### src/rtl/voice_activity_detector.sv
// Windowed mean-|x| loudness meter with a hysteretic voice-activity decision.
// Pipeline: |x| capture -> window accumulate -> mean, level and FSM update on window close.
module voice_activity_detector #(
    parameter int          WINDOW_LOG2    = 8,
    parameter logic [31:0] ON_THRESH      = 32'h0010_0000,
    parameter logic [31:0] OFF_THRESH     = 32'h0008_0000,
    parameter int          ATTACK_WINDOWS = 2,
    parameter int          HANG_WINDOWS   = 4,
    parameter int          LEVEL_BASE     = 20
) (
    input  logic        clk,
    input  logic        rst,
    input  logic [31:0] filtered_data,
    input  logic        sample_valid,
    output logic        voice_active,
    output logic        voice_start,
    output logic [3:0]  level,
    output logic        level_valid
);
    // state  | meaning
    // SILENT | no voice, waiting for a loud window
    // ATTACK | loud run in progress, atk_rem more loud windows confirm voice
    // ACTIVE | voice declared
    // HANG   | voice still reported, hang_rem more quiet windows release it
    typedef enum logic [1:0] {SILENT, ATTACK, ACTIVE, HANG} state_t;

    localparam int ACC_W = 32 + WINDOW_LOG2;

    logic [31:0]            mag_q;
    logic                   mag_vld_q;
    logic [ACC_W-1:0]       acc_q;
    logic [WINDOW_LOG2-1:0] cnt_q;
    logic [ACC_W-1:0]       win_sum_q;
    logic                   done_q;

    state_t      state_q, state_d;
    logic [15:0] atk_rem_q, atk_rem_d;
    logic [15:0] hang_rem_q, hang_rem_d;
    logic [3:0]  level_q, level_d;
    logic        level_valid_q;
    logic        voice_start_q, voice_start_d;

    logic [ACC_W-1:0] acc_sum;
    logic [31:0]      mean;
    logic             loud, quiet;
    int               mean_msb;
    logic [3:0]       level_calc;

    assign acc_sum = acc_q + ACC_W'(mag_q);
    assign mean    = win_sum_q[ACC_W-1:WINDOW_LOG2];
    assign loud    = (mean >= ON_THRESH);
    assign quiet   = (mean < OFF_THRESH);

    always_ff @(posedge clk) begin
        if (rst) begin
            mag_q     <= '0;
            mag_vld_q <= 1'b0;
            acc_q     <= '0;
            cnt_q     <= '0;
            win_sum_q <= '0;
            done_q    <= 1'b0;
        end else begin
            mag_vld_q <= sample_valid;
            done_q    <= 1'b0;
            // 0x8000_0000 negates to itself, which is its correct unsigned magnitude
            if (sample_valid)
                mag_q <= filtered_data[31] ? (~filtered_data + 32'd1) : filtered_data;
            if (mag_vld_q) begin
                if (&cnt_q) begin
                    win_sum_q <= acc_sum;
                    acc_q     <= '0;
                    cnt_q     <= '0;
                    done_q    <= 1'b1;
                end else begin
                    acc_q <= acc_sum;
                    cnt_q <= cnt_q + WINDOW_LOG2'(1);
                end
            end
        end
    end

    always_comb begin
        mean_msb = -1;
        for (int i = 0; i < 32; i++)
            if (mean[i]) mean_msb = i;
        if (mean_msb >= LEVEL_BASE + 8)
            level_calc = 4'd9;
        else if (mean_msb >= LEVEL_BASE)
            level_calc = 4'(mean_msb - LEVEL_BASE + 1);
        else
            level_calc = 4'd0;
    end

    always_comb begin
        state_d       = state_q;
        atk_rem_d     = atk_rem_q;
        hang_rem_d    = hang_rem_q;
        level_d       = level_q;
        voice_start_d = 1'b0;
        if (done_q) begin
            level_d = level_calc;
            case (state_q)
                SILENT: begin
                    if (loud) begin
                        state_d   = ATTACK;
                        atk_rem_d = 16'(ATTACK_WINDOWS - 1);
                    end
                end
                ATTACK: begin
                    if (!loud) begin
                        state_d = SILENT;
                    end else if (atk_rem_q <= 16'd1) begin
                        state_d       = ACTIVE;
                        voice_start_d = 1'b1;
                    end else begin
                        atk_rem_d = atk_rem_q - 16'd1;
                    end
                end
                ACTIVE: begin
                    if (quiet) begin
                        state_d    = (HANG_WINDOWS <= 1) ? SILENT : HANG;
                        hang_rem_d = 16'(HANG_WINDOWS - 1);
                    end
                end
                HANG: begin
                    if (loud) begin
                        state_d = ACTIVE;
                    end else if (quiet) begin
                        if (hang_rem_q <= 16'd1) state_d = SILENT;
                        else hang_rem_d = hang_rem_q - 16'd1;
                    end
                end
                default: state_d = SILENT;
            endcase
        end
    end

    always_ff @(posedge clk) begin
        if (rst) begin
            state_q       <= SILENT;
            atk_rem_q     <= '0;
            hang_rem_q    <= '0;
            level_q       <= '0;
            level_valid_q <= 1'b0;
            voice_start_q <= 1'b0;
        end else begin
            state_q       <= state_d;
            atk_rem_q     <= atk_rem_d;
            hang_rem_q    <= hang_rem_d;
            level_q       <= level_d;
            level_valid_q <= done_q;
            voice_start_q <= voice_start_d;
        end
    end

    assign voice_active = (state_q == ACTIVE) || (state_q == HANG);
    assign voice_start  = voice_start_q;
    assign level        = level_q;
    assign level_valid  = level_valid_q;

endmodule

### config.mk
export PLATFORM = ihp-sg13g2
export DESIGN_NAME = voice_activity_detector
export DESIGN_NICKNAME = d
export VERILOG_FILES = /design/src/rtl/voice_activity_detector.sv
export SDC_FILE = /design/constraint.sdc
export NUM_CORES = 1
export LEC_CHECK = 0
export ABC_AREA = 1
export BUFFER_PORTS_ARGS = -buffer_cell sg13g2_buf_2
export CORE_ASPECT_RATIO = 1.2
export CORE_MARGIN = 35
export CORE_UTILIZATION = 45
export DETAILED_ROUTE_END_ITERATION = 10
export PLACE_DENSITY_LB_ADDON = 0.12
export SETUP_SLACK_MARGIN = 0.3
export SYNTH_ARGS = -nofsm -noshare
export SYNTH_HDL_FRONTEND = slang
export SYNTH_SLANG_ARGS = --single-unit
export TNS_END_PERCENT = 50
### constraint.sdc
create_clock -name clk -period 3.5 [get_ports clk]
set_clock_uncertainty 0.1 [all_clocks]
set_input_delay 0.35 -clock clk [delete_from_list [all_inputs] [get_ports clk]]
set_output_delay 0.35 -clock clk [all_outputs]
set_load 0.01 [all_outputs]
### ihp-sg13g2_excerpts/config.mk
# From ihp-sg13g2/config.mk (excerpt)
# The design's config.mk overrides what is set with ?=.
export DONT_USE_CELLS += \
sg13g2_lgcp_1 \
sg13g2_sighold \
sg13g2_slgcp_1 \
sg13g2_dfrbp_2
export CORE_MARGIN ?= 17.5
export PLACE_DENSITY ?= 0.65
export MIN_ROUTING_LAYER    ?= Metal2
export MAX_ROUTING_LAYER    ?= Metal5
### ihp-sg13g2_excerpts/tech.lef
# From ihp-sg13g2/lef/sg13g2_tech.lef (excerpt)
LAYER Metal1
  TYPE ROUTING ;
  DIRECTION HORIZONTAL ;
  PITCH 0.42 ;
  WIDTH 0.16 ;
END Metal1
LAYER Metal2
  TYPE ROUTING ;
  DIRECTION VERTICAL ;
  PITCH 0.48 ;
  WIDTH 0.20 ;
END Metal2
LAYER Metal3
  TYPE ROUTING ;
  DIRECTION HORIZONTAL ;
  PITCH 0.42 ;
  WIDTH 0.20 ;
END Metal3
LAYER Metal4
  TYPE ROUTING ;
  DIRECTION VERTICAL ;
  PITCH 0.48 ;
  WIDTH 0.20 ;
END Metal4
LAYER Metal5
  TYPE ROUTING ;
  DIRECTION HORIZONTAL ;
  PITCH 0.42 ;
  WIDTH 0.20 ;
END Metal5
# From ihp-sg13g2/lef/sg13g2_stdcell.lef (excerpt)
SITE CoreSite
  CLASS CORE ;
  SIZE 0.48 BY 3.78 ;
END CoreSite
### ihp-sg13g2_excerpts/setRC.tcl
# From ihp-sg13g2/setRC.tcl (excerpt)
# kohm/um and pF/um, for estimates until the routed wires are extracted.
set_layer_rc -layer Metal2 -resistance 2.53519E-03 -capacitance 1.69121E-04
set_layer_rc -layer Metal3 -resistance 1.54329E-03 -capacitance 1.82832E-04
set_layer_rc -layer Metal4 -resistance 6.31424E-04 -capacitance 1.66454E-04
set_layer_rc -layer Metal5 -resistance 6.84051E-04 -capacitance 8.57431E-05
set_wire_rc -signal -resistance 2.07259E-03 -capacitance 1.73072E-04
set_wire_rc -clock -resistance 2.48603E-03 -capacitance 1.44812E-04
### ihp-sg13g2_excerpts/cells.lib
/* An excerpt, not the whole library; the values are those that the flow read. It holds, for a
   selection of cell families, the type with the most instances after synthesis of the first run.
   Some cells of the worst setup path after layout of the first run are included. Some of that
   path's arcs have their delay table, with only the index points near the path's slews and loads.
   The other tables are samples, cut to their first index points. Other cells, attributes and tables
   are omitted. */
/* ihp-sg13g2/lib/sg13g2_stdcell_typ_1p20V_25C.lib */
library (sg13g2_stdcell_typ_1p20V_25C) {
  delay_model : table_lookup;
  capacitive_load_unit (1,pf);
  leakage_power_unit : "1pW";
  time_unit : "1ns";
  voltage_unit : "1V";
  nom_temperature : 25;
  nom_voltage : 1.2;
  operating_conditions (sg13g2_stdcell_typ_1p20V_25C) {
    process : 1;
    temperature : 25;
    voltage : 1.2;
  }
  power_lut_template (POWER_7x7ds1) {
    variable_1 : input_transition_time;
    variable_2 : total_output_net_capacitance;
  }
  lu_table_template (TIMING_DELAY_7x7ds1) {
    variable_1 : input_net_transition;
    variable_2 : total_output_net_capacitance;
  }
  power_lut_template (passive_POWER_7x1ds1) {
    variable_1 : input_transition_time;
  }
  cell (sg13g2_a21oi_1) {
    area : 9.072;
    cell_leakage_power : 114.477;
    pin (Y) {
      direction : "output";
      function : "!((A1*A2)+B1)";
      max_capacitance : 0.3;
    }
    pin (A1) {
      direction : "input";
      capacitance : 0.00301392;
    }
    pin (A2) {
      direction : "input";
      capacitance : 0.00304949;
    }
    pin (B1) {
      direction : "input";
      capacitance : 0.00287829;
    }
  }
  cell (sg13g2_a21oi_2) {
    area : 14.5152;
    pin (Y) {
      direction : "output";
      function : "!((A1*A2)+B1)";
      max_capacitance : 0.6;
      timing () {
        related_pin : "A1";
        timing_sense : negative_unate;
        timing_type : combinational;
        cell_fall (TIMING_DELAY_7x7ds1) {
          index_1 ("0.0186, 0.0966, 0.174");
          index_2 ("0.001, 0.0468, 0.078");
          values ( \
            "0.0360945, 0.133629, 0.197825", \
            "0.0637239, 0.17566, 0.240317", \
            "0.0806653, 0.212489, 0.280869" \
          );
        }
      }
    }
    pin (A1) {
      direction : "input";
      capacitance : 0.00581304;
    }
    pin (A2) {
      direction : "input";
      capacitance : 0.00608028;
    }
    pin (B1) {
      direction : "input";
      capacitance : 0.00564011;
    }
  }
  cell (sg13g2_dfrbpq_1) {
    area : 48.9888;
    cell_leakage_power : 510.516;
    pin (Q) {
      direction : "output";
      function : "IQ";
      max_capacitance : 0.3;
      timing () {
        related_pin : "CLK";
        timing_sense : non_unate;
        timing_type : rising_edge;
        cell_rise (TIMING_DELAY_7x7ds1) {
          index_1 ("0.0186, 0.0966, 0.174");
          index_2 ("0.001, 0.0234");
          values ( \
            "0.156312, 0.221556", \
            "0.193883, 0.259702", \
            "0.219552, 0.28525" \
          );
        }
      }
    }
    pin (CLK) {
      direction : "input";
      capacitance : 0.00276968;
      internal_power () {
        rise_power (passive_POWER_7x1ds1) {
          index_1 ("0.0186, 0.0966");
          values ( \
            "0.0110468, 0.0106605" \
          );
        }
      }
    }
    pin (D) {
      direction : "input";
      capacitance : 0.00141962;
    }
    pin (RESET_B) {
      direction : "input";
      capacitance : 0.00508666;
    }
    ff (IQ,IQN) {
      clear : "RESET_B'";
      clocked_on : "CLK";
      next_state : "D";
    }
  }
  cell (sg13g2_inv_1) {
    area : 5.4432;
    cell_leakage_power : 63.0032;
    pin (Y) {
      direction : "output";
      function : "!(A)";
      max_capacitance : 0.3;
    }
    pin (A) {
      direction : "input";
      capacitance : 0.00286745;
    }
  }
  cell (sg13g2_inv_4) {
    area : 10.8864;
    pin (Y) {
      direction : "output";
      function : "!(A)";
      max_capacitance : 1.2;
      timing () {
        related_pin : "A";
        timing_sense : negative_unate;
        timing_type : combinational;
        cell_rise (TIMING_DELAY_7x7ds1) {
          index_1 ("0.0186, 0.0966");
          index_2 ("0.001, 0.0936, 0.156");
          values ( \
            "0.01671, 0.0844096, 0.127816", \
            "0.031066, 0.126824, 0.17191" \
          );
        }
      }
    }
    pin (A) {
      direction : "input";
      capacitance : 0.0112211;
    }
  }
  cell (sg13g2_nand2_1) {
    area : 7.2576;
    cell_leakage_power : 81.2456;
    pin (Y) {
      direction : "output";
      function : "!(A*B)";
      max_capacitance : 0.3;
      internal_power () {
        related_pin : "B";
        rise_power (POWER_7x7ds1) {
          index_1 ("0.0186, 0.0966");
          index_2 ("0.001, 0.0234");
          values ( \
            "0.00191815, 0.00206323", \
            "0.00176814, 0.00192937" \
          );
        }
      }
    }
    pin (A) {
      direction : "input";
      capacitance : 0.00288593;
    }
    pin (B) {
      direction : "input";
      capacitance : 0.00297812;
    }
  }
  cell (sg13g2_nand2_2) {
    area : 10.8864;
    pin (Y) {
      direction : "output";
      function : "!(A*B)";
      max_capacitance : 0.6;
      timing () {
        related_pin : "A";
        timing_sense : negative_unate;
        timing_type : combinational;
        cell_rise (TIMING_DELAY_7x7ds1) {
          index_1 ("0.0186, 0.0966, 0.174");
          index_2 ("0.001, 0.0468, 0.078");
          values ( \
            "0.0204448, 0.0866931, 0.130066", \
            "0.0389719, 0.129352, 0.17423", \
            "0.0479238, 0.162963, 0.213153" \
          );
        }
      }
    }
    pin (A) {
      direction : "input";
      capacitance : 0.00559162;
    }
    pin (B) {
      direction : "input";
      capacitance : 0.00571313;
    }
  }
  cell (sg13g2_nand3_1) {
    area : 9.072;
    pin (Y) {
      direction : "output";
      function : "!(A*B*C)";
      max_capacitance : 0.3;
      timing () {
        related_pin : "A";
        timing_sense : negative_unate;
        timing_type : combinational;
        cell_fall (TIMING_DELAY_7x7ds1) {
          index_1 ("0.0186, 0.0966, 0.174");
          index_2 ("0.001, 0.0234");
          values ( \
            "0.0439296, 0.180243", \
            "0.0694206, 0.217081", \
            "0.0856332, 0.252329" \
          );
        }
      }
    }
    pin (A) {
      direction : "input";
      capacitance : 0.00287977;
    }
    pin (B) {
      direction : "input";
      capacitance : 0.00300949;
    }
    pin (C) {
      direction : "input";
      capacitance : 0.00297917;
    }
  }
  cell (sg13g2_nand3b_1) {
    area : 12.7008;
    pin (Y) {
      direction : "output";
      function : "!(!A_N*B*C)";
      max_capacitance : 0.3;
      timing () {
        related_pin : "B";
        timing_sense : negative_unate;
        timing_type : combinational;
        cell_fall (TIMING_DELAY_7x7ds1) {
          index_1 ("0.0186, 0.0966");
          index_2 ("0.001, 0.0234, 0.039");
          values ( \
            "0.0562315, 0.19242, 0.285745", \
            "0.0810279, 0.225939, 0.319727" \
          );
        }
      }
    }
    pin (A_N) {
      direction : "input";
      capacitance : 0.00222256;
    }
    pin (B) {
      direction : "input";
      capacitance : 0.00297309;
    }
    pin (C) {
      direction : "input";
      capacitance : 0.00298984;
    }
  }
  cell (sg13g2_nor2_1) {
    area : 7.2576;
    cell_leakage_power : 82.9235;
    pin (Y) {
      direction : "output";
      function : "!(A+B)";
      max_capacitance : 0.3;
    }
    pin (A) {
      direction : "input";
      capacitance : 0.00304068;
    }
    pin (B) {
      direction : "input";
      capacitance : 0.00291906;
    }
  }
  cell (sg13g2_nor2b_2) {
    area : 12.7008;
    pin (Y) {
      direction : "output";
      function : "!(A+!B_N)";
      max_capacitance : 0.6;
      timing () {
        related_pin : "A";
        timing_sense : negative_unate;
        timing_type : combinational;
        cell_rise (TIMING_DELAY_7x7ds1) {
          index_1 ("0.0186, 0.0966, 0.174");
          index_2 ("0.001, 0.0468, 0.078");
          values ( \
            "0.0307219, 0.166918, 0.257092", \
            "0.0513053, 0.202243, 0.292557", \
            "0.0617032, 0.235822, 0.327424" \
          );
        }
      }
    }
    pin (A) {
      direction : "input";
      capacitance : 0.00567165;
    }
    pin (B_N) {
      direction : "input";
      capacitance : 0.00268047;
    }
  }
}
* The excerpt's cells in the synthesized netlist of the first run
** Cells by type
- nand2_1 :: number 237, area of all instances 1720.1 µm²
- dfrbpq_1 :: number 154, area of all instances 7544.3 µm²
- a21oi_1 :: number 145, area of all instances 1315.4 µm²
- inv_1 :: number 137, area of all instances 745.7 µm²
- nor2_1 :: number 118, area of all instances 856.4 µm²
- nand3_1 :: number 39, area of all instances 353.8 µm²
- nand2_2 :: number 27, area of all instances 293.9 µm²
- nand3b_1 :: number 8, area of all instances 101.6 µm²
- nor2b_2 :: number 2, area of all instances 25.4 µm²
- inv_4 :: number 2, area of all instances 21.8 µm²
- a21oi_2 :: number 1, area of all instances 14.5 µm²
- other types (22) :: number 316, area of all instances 3356.3 µm²
- all cells :: number 1186, area of all instances 16349.3 µm²

* Worst setup path after layout of the first run, arc by arc
With extracted wires. A load is pins plus wire; the timer also models wire resistance, so a delay can differ from the table's value at that load.
** Launch
- Path type :: register -> register
- Clock arrival at the launching flip-flop :: 0.3700 ns
** Arc by arc
- dfrbpq_1 :: arc CLK -> Q, edge in and out rise -> rise, input wire delay 0.0000 ns, input slew 0.0265 ns, load 0.0198 pF, cell delay 0.2147 ns
- nand2_2 :: arc A -> Y, edge in and out rise -> fall, input wire delay 0.0004 ns, input slew 0.0878 ns, load 0.0118 pF, cell delay 0.0743 ns
- inv_4 :: arc A -> Y, edge in and out fall -> rise, input wire delay 0.0001 ns, input slew 0.0563 ns, load 0.0131 pF, cell delay 0.0343 ns
- a21oi_2 :: arc A1 -> Y, edge in and out rise -> fall, input wire delay 0.0001 ns, input slew 0.0269 ns, load 0.0121 pF, cell delay 0.0631 ns
- nand2_2 :: arc A -> Y, edge in and out fall -> rise, input wire delay 0.0001 ns, input slew 0.0538 ns, load 0.0073 pF, cell delay 0.0394 ns
- nand3_1 :: arc A -> Y, edge in and out rise -> fall, input wire delay 0.0000 ns, input slew 0.0332 ns, load 0.0095 pF, cell delay 0.1014 ns
- nand2_2 :: arc A -> Y, edge in and out fall -> rise, input wire delay 0.0001 ns, input slew 0.1000 ns, load 0.0078 pF, cell delay 0.0529 ns
- nand3_1 :: arc A -> Y, edge in and out rise -> fall, input wire delay 0.0001 ns, input slew 0.0407 ns, load 0.0137 pF, cell delay 0.1304 ns
- nand2_2 :: arc A -> Y, edge in and out fall -> rise, input wire delay 0.0001 ns, input slew 0.1341 ns, load 0.0087 pF, cell delay 0.0605 ns
- nand3_1 :: arc A -> Y, edge in and out rise -> fall, input wire delay 0.0001 ns, input slew 0.0475 ns, load 0.0070 pF, cell delay 0.0913 ns
- nand2_2 :: arc A -> Y, edge in and out fall -> rise, input wire delay 0.0000 ns, input slew 0.0828 ns, load 0.0156 pF, cell delay 0.0631 ns
- nand2_2 :: arc A -> Y, edge in and out rise -> fall, input wire delay 0.0003 ns, input slew 0.0512 ns, load 0.0066 pF, cell delay 0.0499 ns
- [5 not listed]
- nand2_2 :: arc A -> Y, edge in and out rise -> fall, input wire delay 0.0002 ns, input slew 0.0520 ns, load 0.0063 pF, cell delay 0.0493 ns
- nand2_2 :: arc A -> Y, edge in and out fall -> rise, input wire delay 0.0001 ns, input slew 0.0414 ns, load 0.0212 pF, cell delay 0.0579 ns
- nand2_2 :: arc A -> Y, edge in and out rise -> fall, input wire delay 0.0005 ns, input slew 0.0615 ns, load 0.0062 pF, cell delay 0.0520 ns
- nand2_2 :: arc A -> Y, edge in and out fall -> rise, input wire delay 0.0001 ns, input slew 0.0378 ns, load 0.0165 pF, cell delay 0.0492 ns
- nand2_2 :: arc A -> Y, edge in and out rise -> fall, input wire delay 0.0003 ns, input slew 0.0532 ns, load 0.0120 pF, cell delay 0.0634 ns
- nand2_2 :: arc A -> Y, edge in and out fall -> rise, input wire delay 0.0002 ns, input slew 0.0514 ns, load 0.0191 pF, cell delay 0.0583 ns
- nand3_1 :: arc A -> Y, edge in and out rise -> fall, input wire delay 0.0002 ns, input slew 0.0615 ns, load 0.0150 pF, cell delay 0.1471 ns
- nor2b_2 :: arc A -> Y, edge in and out fall -> rise, input wire delay 0.0001 ns, input slew 0.1458 ns, load 0.0130 pF, cell delay 0.1013 ns
- nand3b_1 :: arc B -> Y, edge in and out rise -> fall, input wire delay 0.0001 ns, input slew 0.0871 ns, load 0.0072 pF, cell delay 0.1179 ns
- nand2_2 :: arc A -> Y, edge in and out fall -> rise, input wire delay 0.0001 ns, input slew 0.0885 ns, load 0.0114 pF, cell delay 0.0569 ns
- nand2_2 :: arc A -> Y, edge in and out rise -> fall, input wire delay 0.0001 ns, input slew 0.0444 ns, load 0.0051 pF, cell delay 0.0444 ns
- a21oi_1 :: arc A1 -> Y, edge in and out fall -> rise, input wire delay 0.0000 ns, input slew 0.0463 ns, load 0.0032 pF, cell delay 0.0690 ns
** At the end point
- Arrival time :: 2.4759 ns
- Data required time :: 3.6435 ns
- Setup slack :: 1.1676 ns

==> results.txt, run 1 <==
* Outcome: finished, violations left
* Violated checks: fanout limit
- Count of nets after finishing: 1481
- Wire length of the first global-routing pass: 45100 µm
- Cell with the largest stage delay on the worst path: sg13g2_dfrbpq_1
* Layout cell share with drive strength beyond 1: 0.0959
- After detailed routing, the wire length on Metal2 is 15700 µm.
- In this run the power density over the cells is 240 nW/µm².
- On the worst path, the slowest cell contributes a delay of 210 ps.
- Measured against the total synthesized area, the mux share comes to 0.
- CTS clk-pin slew, worst paths: 30 ps
- Once layout is complete, the cells apart from fillers number 1450.
* RSZ-0062 raised after global routing: false
- The number of max-fanout violations in the final report was 1.
- Final count of pins violating max slew: 0
- Count of boundary I/O pins: 42
- The critical path in this run is classified as reg -> reg.
- STA classifies the critical path endpoint as a register.
* DR pass1 iterations: 4
- After synthesis, the largest family of logic cells by area is simple AND/OR/NAND/NOR gates.
- Synth cell types: 33
- Total Negative Setup Slacks: 0 ps
- Largest fanout on the critical path: 4
- CTS tree: built
* Net switching component of the power: 773 µW
- For this run, the total global-route usage over all layers was measured as 0.0550.
* Largest cells by area after synthesis: sg13g2_dfrbpq_1, sg13g2_nand2_1, sg13g2_a21oi_1
* Clk root buf: sg13g2_buf_8
- Resize count post-CTS: 0
- Chip Height: 279 µm
- Share of the synthesized area in the top cell type: 0.461
* Setup slack of the worst register-to-register path: 1170 ps
- Sw Share: 0.166
* Tap cell count: 0
- The share of total power dissipated in combinational logic is 0.049.
- Design internal power: 3880 µW
* Routed Wire Length: 27600 µm
- The worst hold path begins at sample_valid.
* Library cell with the largest summed area after synthesis: sg13g2_dfrbpq_1
* Synthesized area divided by synthesized cell count: 13.8 µm²
- For this run, the number of Yosys warnings is 1.
* Clock latency reported for the late side of the worst-skew pair: 370 ps
* Complex-gate fraction of the synthesized area: 0.147
* DRC Markers: 0
* Number of buffers inserted during clock tree synthesis: 49
- FF+latch count, synth: 154
- After detailed routing, the number of vias per cell comes to 5.28.
- Vias: 7650
- The number of failing hold endpoints at the final stage is 0.
- Area share of and/or/nand/nor cells after synthesis: 0.265
* DR iter-0 viols: 283
* Remaining global-route overflow: 0
- Most common cell after layout, fill and taps aside: sg13g2_nand2_1
* Clock share of power: 0.421
- Cell count after placement: 1395
- Number of buffers inserted to repair setup after CTS: 0
* Metal3 routed wirelength: 11600 µm
* Area of the die: 68000 µm²
- Setup slack on the critical path of the routed design comes to 1170 ps.
- Register area share after synthesis: 0.461
* Starting Density: 0.461
- Max transition margin: 0.860
* Crit-path most repeated cell: sg13g2_nand2_2
* Quantity of hold-fixing buffers added after cts: 0
* Critical path startpoint: mag_q[0]$_SDFFE_PP0P_
- Synthesis produced a netlist whose cell count is 1186.
- Cell area after technology mapping: 16300 µm²
- Metal4 WL post-DR: 333 µm
- The tree built by TritonCTS fans out to 154 sinks.
- Antenna violation net count after detailed routing: 0
- The HPWL after detailed placement is 21900 µm.
- XOR/XNOR share of the synthesized area: 0.0568
* Final cycle utilization of the critical path: 0.666
- Data arrival time of the worst path: 2480 ps
- Commonest cells after routing, fill and taps aside: sg13g2_nand2_1, sg13g2_dfrbpq_1, sg13g2_tiehi
- R2r startpoint: mag_q[0]$_SDFFE_PP0P_
* Number of failing setup endpoints in the final timing report: 0
- Derived from the worst setup path, the maximum achievable clock frequency is 429 MHz.
* Clock period minus worst slack: 2330 ps
- Least-Margin Pin Slew: 350 ps
- Before CTS, the worst setup slack after placement is 978 ps.
- Largest net degree at the start of global routing: 17
- The number of global-route vias before repair was 7648.
- Routability-driven placement finished with a final weighted congestion of 0.497.
- VDD sags by at most 3.68 mV.
- Across the run, the number of max-cap violations was 0.
- The count of buffers added on input and output ports is 41.
* Die width: 244 µm
* Average wire length per cell after detail routing: 19.0 µm
* Placeable core area: 35500 µm²
- The path class of the tightest hold or removal check is in -> reg.
- The share of total power dissipated in sequential elements is 0.529.
* P_leak: 1.08 µW
* Critical path launch point type: register
- Number of antenna violations at the first check in global routing: 0
- H-tree Lvls: 5
- At the worst endpoint, the required time is 3640 ps.
- Maximum buffer depth of the clock tree: 3
* # diodes: 0
- Compared with the post-synthesis result, the final layout area differs by 18.8%.
* Count of standard-cell rows: 54
==> final timing paths <==
kind	to	cells after the start
min reg2reg	hang_rem_q[15]$_SDFFE_PP0P_	1
max	acc_q[39]$_SDFFE_PP0P_	28
min	mag_q[24]$_SDFFE_PP0P_	2
max reg2reg	acc_q[39]$_SDFFE_PP0P_	28
==> sequential cells by signal, indices dropped and copies added, names as in the netlist <==
register / cells
atk_rem_q: 16
win_sum_q: 32
level: 4
done_q: 1
hang_rem_q: 16
acc_q: 40
cnt_q: 8
mag_q: 32
state_q: 2
mag_vld_q: 1
voice_start: 1
level_valid: 1
==> critical path: cells and delay by family (launching register included) <==
kind | cells | cell delay, ps
AOI/OAI and AO/OA | 2 | 130
buffers and inverters | 1 | 30
DFF | 1 | 210
and+or+nand+nor | 25 | 1710
==> power by group through the flow <==
stage,Combinational (µW),Clock (µW),Sequential (µW)
2_1_floorplan,171,0,2470
3_3_place_gp,227,0,2480
3_5_place_dp,229,0,2480
4_1_cts,230,1990,2460
5_1_grt,262,2080,2460
6_report,229,1960,2460
==> cell type report <==
cell class	count	area (µm²)
Timing Repair Buffer	93	753
Sequential cell	154	7540
Clock buffer	49	1500
Inverter	143	797
Tie cell	154	1120
Clock inverter	6	32.7
Multi-Input combinational cell	851	7670
Fill cell	2101	16100
==> kinds of logic (layout without fill, tap and decap cells) <==
group	count (synthesis)	count (layout)
buf+inv	180	291
compound gates	258	258
other cells	1	154
flops	154	154
xor+xnor	64	64
simple gates	529	529
==> cell usage after synthesis <==
library cell	instances
sg13g2_dfrbpq_1	154
sg13g2_a21oi_1	145
sg13g2_nor4_1	13
sg13g2_nor2b_2	2
sg13g2_nor3_2	2
sg13g2_or4_1	1
sg13g2_a21oi_2	1
sg13g2_o21ai_1	93
sg13g2_nor2b_1	17
sg13g2_nand2_1	237
sg13g2_or2_1	5
sg13g2_tiehi	1
sg13g2_xnor2_1	43
sg13g2_nor2_2	7
sg13g2_a22oi_1	8
sg13g2_a221oi_1	3
sg13g2_inv_4	2
sg13g2_nand3b_1	8
sg13g2_and2_1	4
sg13g2_xor2_1	21
sg13g2_a21o_1	8
sg13g2_nand2b_1	19
sg13g2_and3_1	1
sg13g2_buf_1	33
sg13g2_buf_8	4
sg13g2_nor4_2	2
sg13g2_nor3_1	23
sg13g2_inv_1	137
sg13g2_nand4_1	4
sg13g2_nand2_2	27
sg13g2_nand3_1	39
sg13g2_inv_2	4
sg13g2_nor2_1	118
==> layer usage <==
| metal | part of all wire | global-route usage |
|---|---|---|
| Metal2 | 0.57 | 0.138 |
| Metal3 | 0.42 | 0.0866 |
| Metal4 | 0.012 | 0 |
| Metal5 | 0 | 0 |
==> through the flow <==
stage	total power, µW	utilization	cell area [µm²]	hold WS (ps)
floorplan	2640	-	17500	159
global placement	2710	0.504	17900	172
detailed placement	2710	0.504	17900	177
CTS	4690	0.547	19400	53.2
global route	4810	0.547	19400	53.0
finish	4650	0.547	19400	68.2
Note: power is estimated with default switching activity, not from simulation.
==> run 2: changes to the inputs <==
==> constraint.sdc (replaced) <==
create_clock -name clk -period 2.4 [get_ports clk]
set_clock_uncertainty 0.1 [all_clocks]
set_input_delay 0.24 -clock clk [delete_from_list [all_inputs] [get_ports clk]]
set_output_delay 0.24 -clock clk [all_outputs]
set_load 0.01 [all_outputs]
==> results.txt, run 2 (synthesis gave the netlist of run 1 again) <==
- Outcome: finished, violations left
- The final reports fail on fanout limit, setup timing.
- acc_q holds more flip-flops than any other register.
- The number of buffers and inverters on the critical path is 25.
- The critical path in this run is classified as reg -> reg.
- For this design the total switching power over the nets is 1150 µW.
- Max reg flops: 40
- Count of standard-cell rows: 54
- The wire-length estimate of the detail-placed layout is 22000 µm.
- Crit-path most repeated cell: sg13g2_buf_1
- Measured along the y axis, the die boundary spans 279 µm.
- After detailed routing, the average wire length per cell comes to 19.4 µm.
* PortBufs: 41
* Clock period minus worst slack: 2540 ps
* CTS tree: built
* Biggest regs: acc_q x40, mag_q x32, win_sum_q x32
- Setup slack of the worst register-to-register path: -140 ps
* # diodes: 0
* Remaining global-route overflow: 0
* Number of antenna violations at the first check in global routing: 0
- For this run, global-route usage on Metal4 was measured as 0.00158.
* Wire length of the first global-routing pass: 48900 µm
* H-tree Lvls: 5
- Across the run, the number of max-cap violations was 0.
* Data arrival time of the worst path: 2680 ps
- Setup violations remaining at the end of the flow were counted as 2.
- Mean number of vias per cell: 5.23
- STA classifies the critical path endpoint as a register.
* Peak ir drop on the vdd network: 24.0 mV
- The die covers 68000 µm².
- Final count of pins violating max slew: 0
* Pwr Total: 6850 µW
* Clk root buf: sg13g2_buf_8
- The number of global-route vias before repair was 8242.
- Of the total power, combinational logic draws 0.057.
- Clock share of power: 0.419
- For this run, design rule violations remaining after detail routing come to 0.
- The number of failing hold endpoints at the final stage came to 0.
- Summed over all cells, the static leakage comes to 1.01 µW.
- Placeable core area: 35500 µm²
* Count of boundary I/O pins: 42
- The tightest min-delay check is of the in -> reg type.
- Largest fanout on the critical path: 3
- Area Overhead vs Synth: 28.7%
- Cell with the largest stage delay on the worst path: sg13g2_dfrbpq_2
* Max transition margin: 0.837
* R2r startpoint: acc_q[1]$_SDFFE_PP0P_
- Critical path launch point type: register
* Endpoint of the worst-slack reg-to-reg timing path: acc_q[3]$_SDFFE_PP0P_
- Metal3 Resource Use GR: 0.0884
- Critical path required time: 2540 ps
- Largest net degree at the start of global routing: 17
* Min-Delay Startpoint: filtered_data[9]
* Clock latency reported for the late side of the worst-skew pair: 380 ps
- Max-fanout violation count: 1
- Fmax achieved: 394 MHz
- Clock sink count: 154
- The floorplan step set the die width to 244 µm.
- Worst hold path stage count: 3
* Design internal power: 5690 µW
* Vias: 8300
- CTS clk-pin slew, worst paths: 30 ps
- Tap cell count: 0
- Family with the most delay on the worst path: buffers and inverters
- At the pin with the least slew margin, the transition time is 408 ps.
- DR iter-0 viols: 370
- Register-to-Register Path Depth: 31
- The detail route stage leaves a number of antenna-violating nets equal to 0.
- Clock tree synthesis inserted a total of 49 buffers.
* Routing usage on Metal2: 0.156
- At the end of the flow, the number of nets in the layout was 1617.
- Busiest grt layer: Metal2
- The top cell types in the final layout, fill and taps aside, are sg13g2_nand2_1, sg13g2_tiehi, sg13g2_dfrbpq_1.
- Part of the total power dissipated in sequential elements: 0.524
- In this run the deepest clock path goes through 3 buffers.
- Once routing completed, OpenROAD measured the worst setup slack at -141 ps.
- Sw Share: 0.169
- For this design the ratio of total power to cell area is 325 nW/µm².
- Final cycle utilization of the critical path: 1.06
- Summed over all layers, the routed wires come to 30800 µm.
- GRT Overall Usage: 0.0598
- Leaving out fill and tap cells, the most frequent cell in the layout is sg13g2_nand2_1.
- Routability-driven placement congestion ratio: 0.498
- On the worst path, the slowest cell contributes a delay of 190 ps.
* Post-Place Cell Area: 17900 µm²
- Endpoint of the worst hold-timing path: mag_q[9]$_SDFFE_PP0P_
- The initial utilization of the core area, before any placement, comes to 0.461.
- Total non-filler cell area in the finished layout: 21000 µm²
- RSZ-0062 raised after global routing: true
- For this run, the detailed router's first-pass iteration total came to 4.
- Layout cell share with drive strength beyond 1: 0.144
[run 2: cell count changes in the layout (fill, tap and decap cells not counted), sizes merged]
cell,change
buf,+113
dlygate4sd3,+23
[run 2: worst reg2reg max path, delay by kind of cell, from the launching register on]
family | cells | stage delay, ps
compound gates | 2 | 170
buf+inv | 25 | 1690
simple gates | 4 | 260
flops | 1 | 190
[run 2: area by class of cell]
class / instances / area [µm²]
fill: 1980 / 14400
multi-input combinational: 851 / 7930
sequential: 154 / 7560
timing repair buffer: 229 / 2070
clock buffer: 49 / 1500
tie: 154 / 1120
inverter: 143 / 836
clock inverter: 6 / 32.7
[run 2: repair_timing]
action | in CTS | in global routing
setup buffers | 76 | 34
gates resized for setup | 15 | 84
pin swaps | 3 | 41
setup endpoints to repair | 29 | 67
endpoints found under the hold margin | 19 | 2
hold buffers | 21 | 2
[run 2: how the worst max path moves through the flow]
stage          cells past startpoint                  start                     end  slack (ps)
2_1_floorplan                     28  acc_q[0]$_SDFFE_PP0P_  acc_q[39]$_SDFFE_PP0P_         340
3_3_place_gp                      20       filtered_data[2]  mag_q[28]$_SDFFE_PP0P_          70
3_5_place_dp                      20       filtered_data[2]  mag_q[30]$_SDFFE_PP0P_           5
4_1_cts                           26  mag_q[0]$_SDFFE_PP0P_  acc_q[32]$_SDFFE_PP0P_         170
5_1_grt                           31  acc_q[1]$_SDFFE_PP0P_   acc_q[3]$_SDFFE_PP0P_        -300
6_report                          31  acc_q[1]$_SDFFE_PP0P_   acc_q[3]$_SDFFE_PP0P_        -140
[run 2: power by group through the flow]
stage / combinational, µW / sequential [µW] / clock, µW
after floorplan: 249 / 3610 / 0
after global placement: 332 / 3620 / 0
after detailed placement: 334 / 3620 / 0
after CTS: 366 / 3590 / 2920
after global routing: 438 / 3590 / 3040
final: 388 / 3590 / 2870
[run 2: metrics by stage]
step | setup slack (ps) | hold slack, ps | utilization | TNS (ps) | instances
after floorplan | 340 | 159 | - | 0 | 1339
after global placement | 67.2 | 170 | 0.505 | 0 | 1398
after detailed placement | 4.94 | 179 | 0.505 | 0 | 1398
after CTS | 170 | 2.70 | 0.575 | 0 | 1550
after global routing | -302 | 22.7 | 0.593 | -1810 | 1586
final | -141 | 24.1 | 0.593 | -240 | 1586
[run 2: per-layer routing]
layer / up-vias / wire (µm)
Metal4: 0 / 1170
Metal1: 4592 / -
Metal3: 165 / 12300
Metal5: - / 0
Metal2: 3543 / 17400
==> run 3: changes to the inputs <==
--- a/config.mk
+++ b/config.mk
@@ -7,10 +7,13 @@
 export LEC_CHECK = 0
 export ABC_AREA = 1
 export BUFFER_PORTS_ARGS = -buffer_cell sg13g2_buf_2
+export CELL_PAD_IN_SITES_DETAIL_PLACEMENT = 2
+export CELL_PAD_IN_SITES_GLOBAL_PLACEMENT = 2
 export CORE_ASPECT_RATIO = 1.2
 export CORE_MARGIN = 35
-export CORE_UTILIZATION = 45
+export CORE_UTILIZATION = 40
 export DETAILED_ROUTE_END_ITERATION = 10
+export GPL_TIMING_DRIVEN = 1
 export PLACE_DENSITY_LB_ADDON = 0.12
 export SETUP_SLACK_MARGIN = 0.3
 export SYNTH_ARGS = -nofsm -noshare
==> results.txt, run 3 (synthesis gave the netlist of run 1 again) <==
* Die width: 255 µm
* Final count of pins violating max slew: 0
* Peak ir drop on the vdd network: 9.77 mV
- Largest fanout on the critical path: 3
* Endpoint type of the worst setup path: register
- Max reg flops: 40
- Dividing total power by cell area gives a power density of 327 nW/µm².
* R2r startpoint: mag_q[1]$_SDFFE_PP0P_
* RSZ-0062 raised after global routing: true
- The worst register-to-register path ends at acc_q[5]$_SDFFE_PP0P_.
- Count of standard-cell rows: 57
- The detailed router placed 9487 vias in this run.
- Clock latency reported for the late side of the worst-skew pair: 380 ps
- CTS tree: built
- After layout, the minimum clock period comes to 2840 ps.
- In the global route stage, overall resource usage came out at 0.0764.
* Critical path launch point type: register
- Max transition margin: 0.861
- Setup slack of the worst register-to-register path: -440 ps
* Setup Crit Path Kind: reg -> reg
* Post-route worst setup slack: -443 ps
* Biggest regs: acc_q x40, mag_q x32, win_sum_q x32
* CTS clk-pin slew, worst paths: 40 ps
- Measured in cells, the most critical reg-to-reg path has a length of 31.
- DR pass1 iterations: 5
* Most common cell after layout, fill and taps aside: sg13g2_nand2_1
* Number of violations of the max-capacitance limit: 0
* Commonest cells after routing, fill and taps aside: sg13g2_nand2_1, sg13g2_tiehi, sg13g2_dfrbpq_1
- Stage delay of the slowest cell on the critical path: 210 ps
* Maximum buffer depth of the clock tree: 3
- Static timing analysis puts the maximum clock frequency at 352 MHz.
- The die covers 74200 µm².
- Among all stages on the critical path, the largest delay is contributed by sg13g2_dfrbpq_2.
* Critical path startpoint: mag_q[1]$_SDFFE_PP0P_
- After detailed routing, the average wire length per cell comes to 32.6 µm.
- The core region is 39700 µm².
- Antenna violation net count after detailed routing: 0
* Starting Density: 0.412
- DRC Markers: 0
- The HPWL after detailed placement is 27300 µm.
- Tightest Hold Check Type: in -> reg
- Post-layout instance count excluding filler cells: 1575
- Count of nets after finishing: 1606
- Number of buffers inserted during clock tree synthesis: 49
- The number of failing hold endpoints at the final stage came to 0.
* Largest register by flop count: acc_q
- PortBufs: 41
* Worst setup slack after placement: -32.5 ps
- The number of global-route vias before repair was 9464.
* Total Negative Setup Slacks: -12650 ps
- Of the available clock period, the critical path in the final layout requires 1.18.
- Counting stages on the worst path, the most repeated cell is sg13g2_buf_8.
- The number of antenna violations at the first check in global routing is 0.
- The flow inserted 0 tap cells.
- DR iter-0 viols: 613
- The run finished, with violations left.
- Routed Wire Length: 51400 µm
- H-tree Lvls: 5
- Setup violations remaining at the end of the flow were counted as 50.
- P_leak: 1.23 µW
- Clock tree synthesis found a total of 154 sinks.
- The design draws 7090 µW.
* Cell count after placement: 1398
- Chip Height: 291 µm
- Entering global routing, the biggest net connects 17 pins.
- Area Overhead vs Synth: 32.5%
- Critical path required time: 2560 ps
* Remaining global-route overflow: 0
- Using the TritonRoute via totals, the vias-per-cell ratio works out to 6.02.
- Smallest hold slack: 32.0 ps
* # diodes: 0
- Data arrival time of the worst path: 3000 ps
* Layout cell share with drive strength beyond 1: 0.203
* Clk root buf: sg13g2_buf_8
- The most critical setup path has its endpoint at acc_q[5]$_SDFFE_PP0P_.
- At the end of routability-driven placement, the weighted congestion stood at 0.493.
- Least-Margin Pin Slew: 348 ps
- The number of max-fanout violations in the final report came to 1.
- Violated checks: fanout limit, setup timing
* Wire length of the first global-routing pass: 67100 µm
- In this run the count of I/O pins placed on the die edge is 42.
## run 3: cell types whose count changed in the layout (fill, tap and decap cells not counted), moves of 18 or more
cell and change:
sg13g2_buf_8 +27, sg13g2_a21oi_1 -18, sg13g2_buf_1 -37, sg13g2_nand2_1 -23
sg13g2_nand2_2 +23, sg13g2_a21oi_2 +18
## run 3: worst min path at each step
stage	endpoint	startpoint	slack, ps	cells past startpoint
after global placement	hang_rem_q[15]$_SDFFE_PP0P_	hang_rem_q[15]$_SDFFE_PP0P_	170	1
after detailed placement	hang_rem_q[15]$_SDFFE_PP0P_	hang_rem_q[15]$_SDFFE_PP0P_	180	1
final	mag_q[9]$_SDFFE_PP0P_	filtered_data[9]	30	3
after global routing	mag_q[19]$_SDFFE_PP0P_	filtered_data[19]	20	3
after floorplan	hang_rem_q[15]$_SDFFE_PP0P_	hang_rem_q[15]$_SDFFE_PP0P_	160	1
after CTS	mag_q[2]$_SDFFE_PP0P_	filtered_data[2]	0.3	4
## run 3: area by class of cell
cell class                      count  area [µm²]
Sequential cell                   154        7560
Clock inverter                      6        32.7
Clock buffer                       49        1500
Tie cell                          154        1120
Timing Repair Buffer              218        2460
Fill cell                        2525       18000
Multi-Input combinational cell    851        8150
Inverter                          143         847
## run 3: metrics by stage
| step | cell area [µm²] | utilization |
|---|---|---|
| floorplan | 17500 | - |
| finish | 21700 | 0.546 |
| detailed placement | 17900 | 0.451 |
| global route | 21700 | 0.546 |
| global placement | 17900 | 0.451 |
| CTS | 20400 | 0.513 |
## run 3: power by group
group / switching [µW] / internal [µW] / total [µW]
logic: 321 / 169 / 490
registers: 50.9 / 3550 / 3600
clock network: 1010 / 1990 / 2990
total: 1380 / 5710 / 7090
## run 3: timing repair
action                                  4_1_cts  5_1_grt
hold buffers                                 17        0
endpoints found under the setup margin       41       86
resized for setup                            29      186
pin swaps                                    13       62
endpoints found under the hold margin        20        0
setup buffers                                78       27
## run 3: worst max-delay path, delay by kind of cell, from the launching register on
| kind | cells | cell delay [ps] |
|---|---|---|
| AO/OA/AOI/OAI | 3 | 300 |
| AND/OR/NAND/NOR | 5 | 460 |
| flip-flops | 1 | 210 |
| buffers and inverters | 23 | 1670 |
## run 3: per-layer routing
layer | up-vias | routed length [µm] | track usage
Metal5 | - | 6 | 0
Metal2 | 4643 | 31200 | 0.213
Metal1 | 4591 | - | -
Metal3 | 249 | 17800 | 0.0992
Metal4 | 4 | 2430 | 0.00607
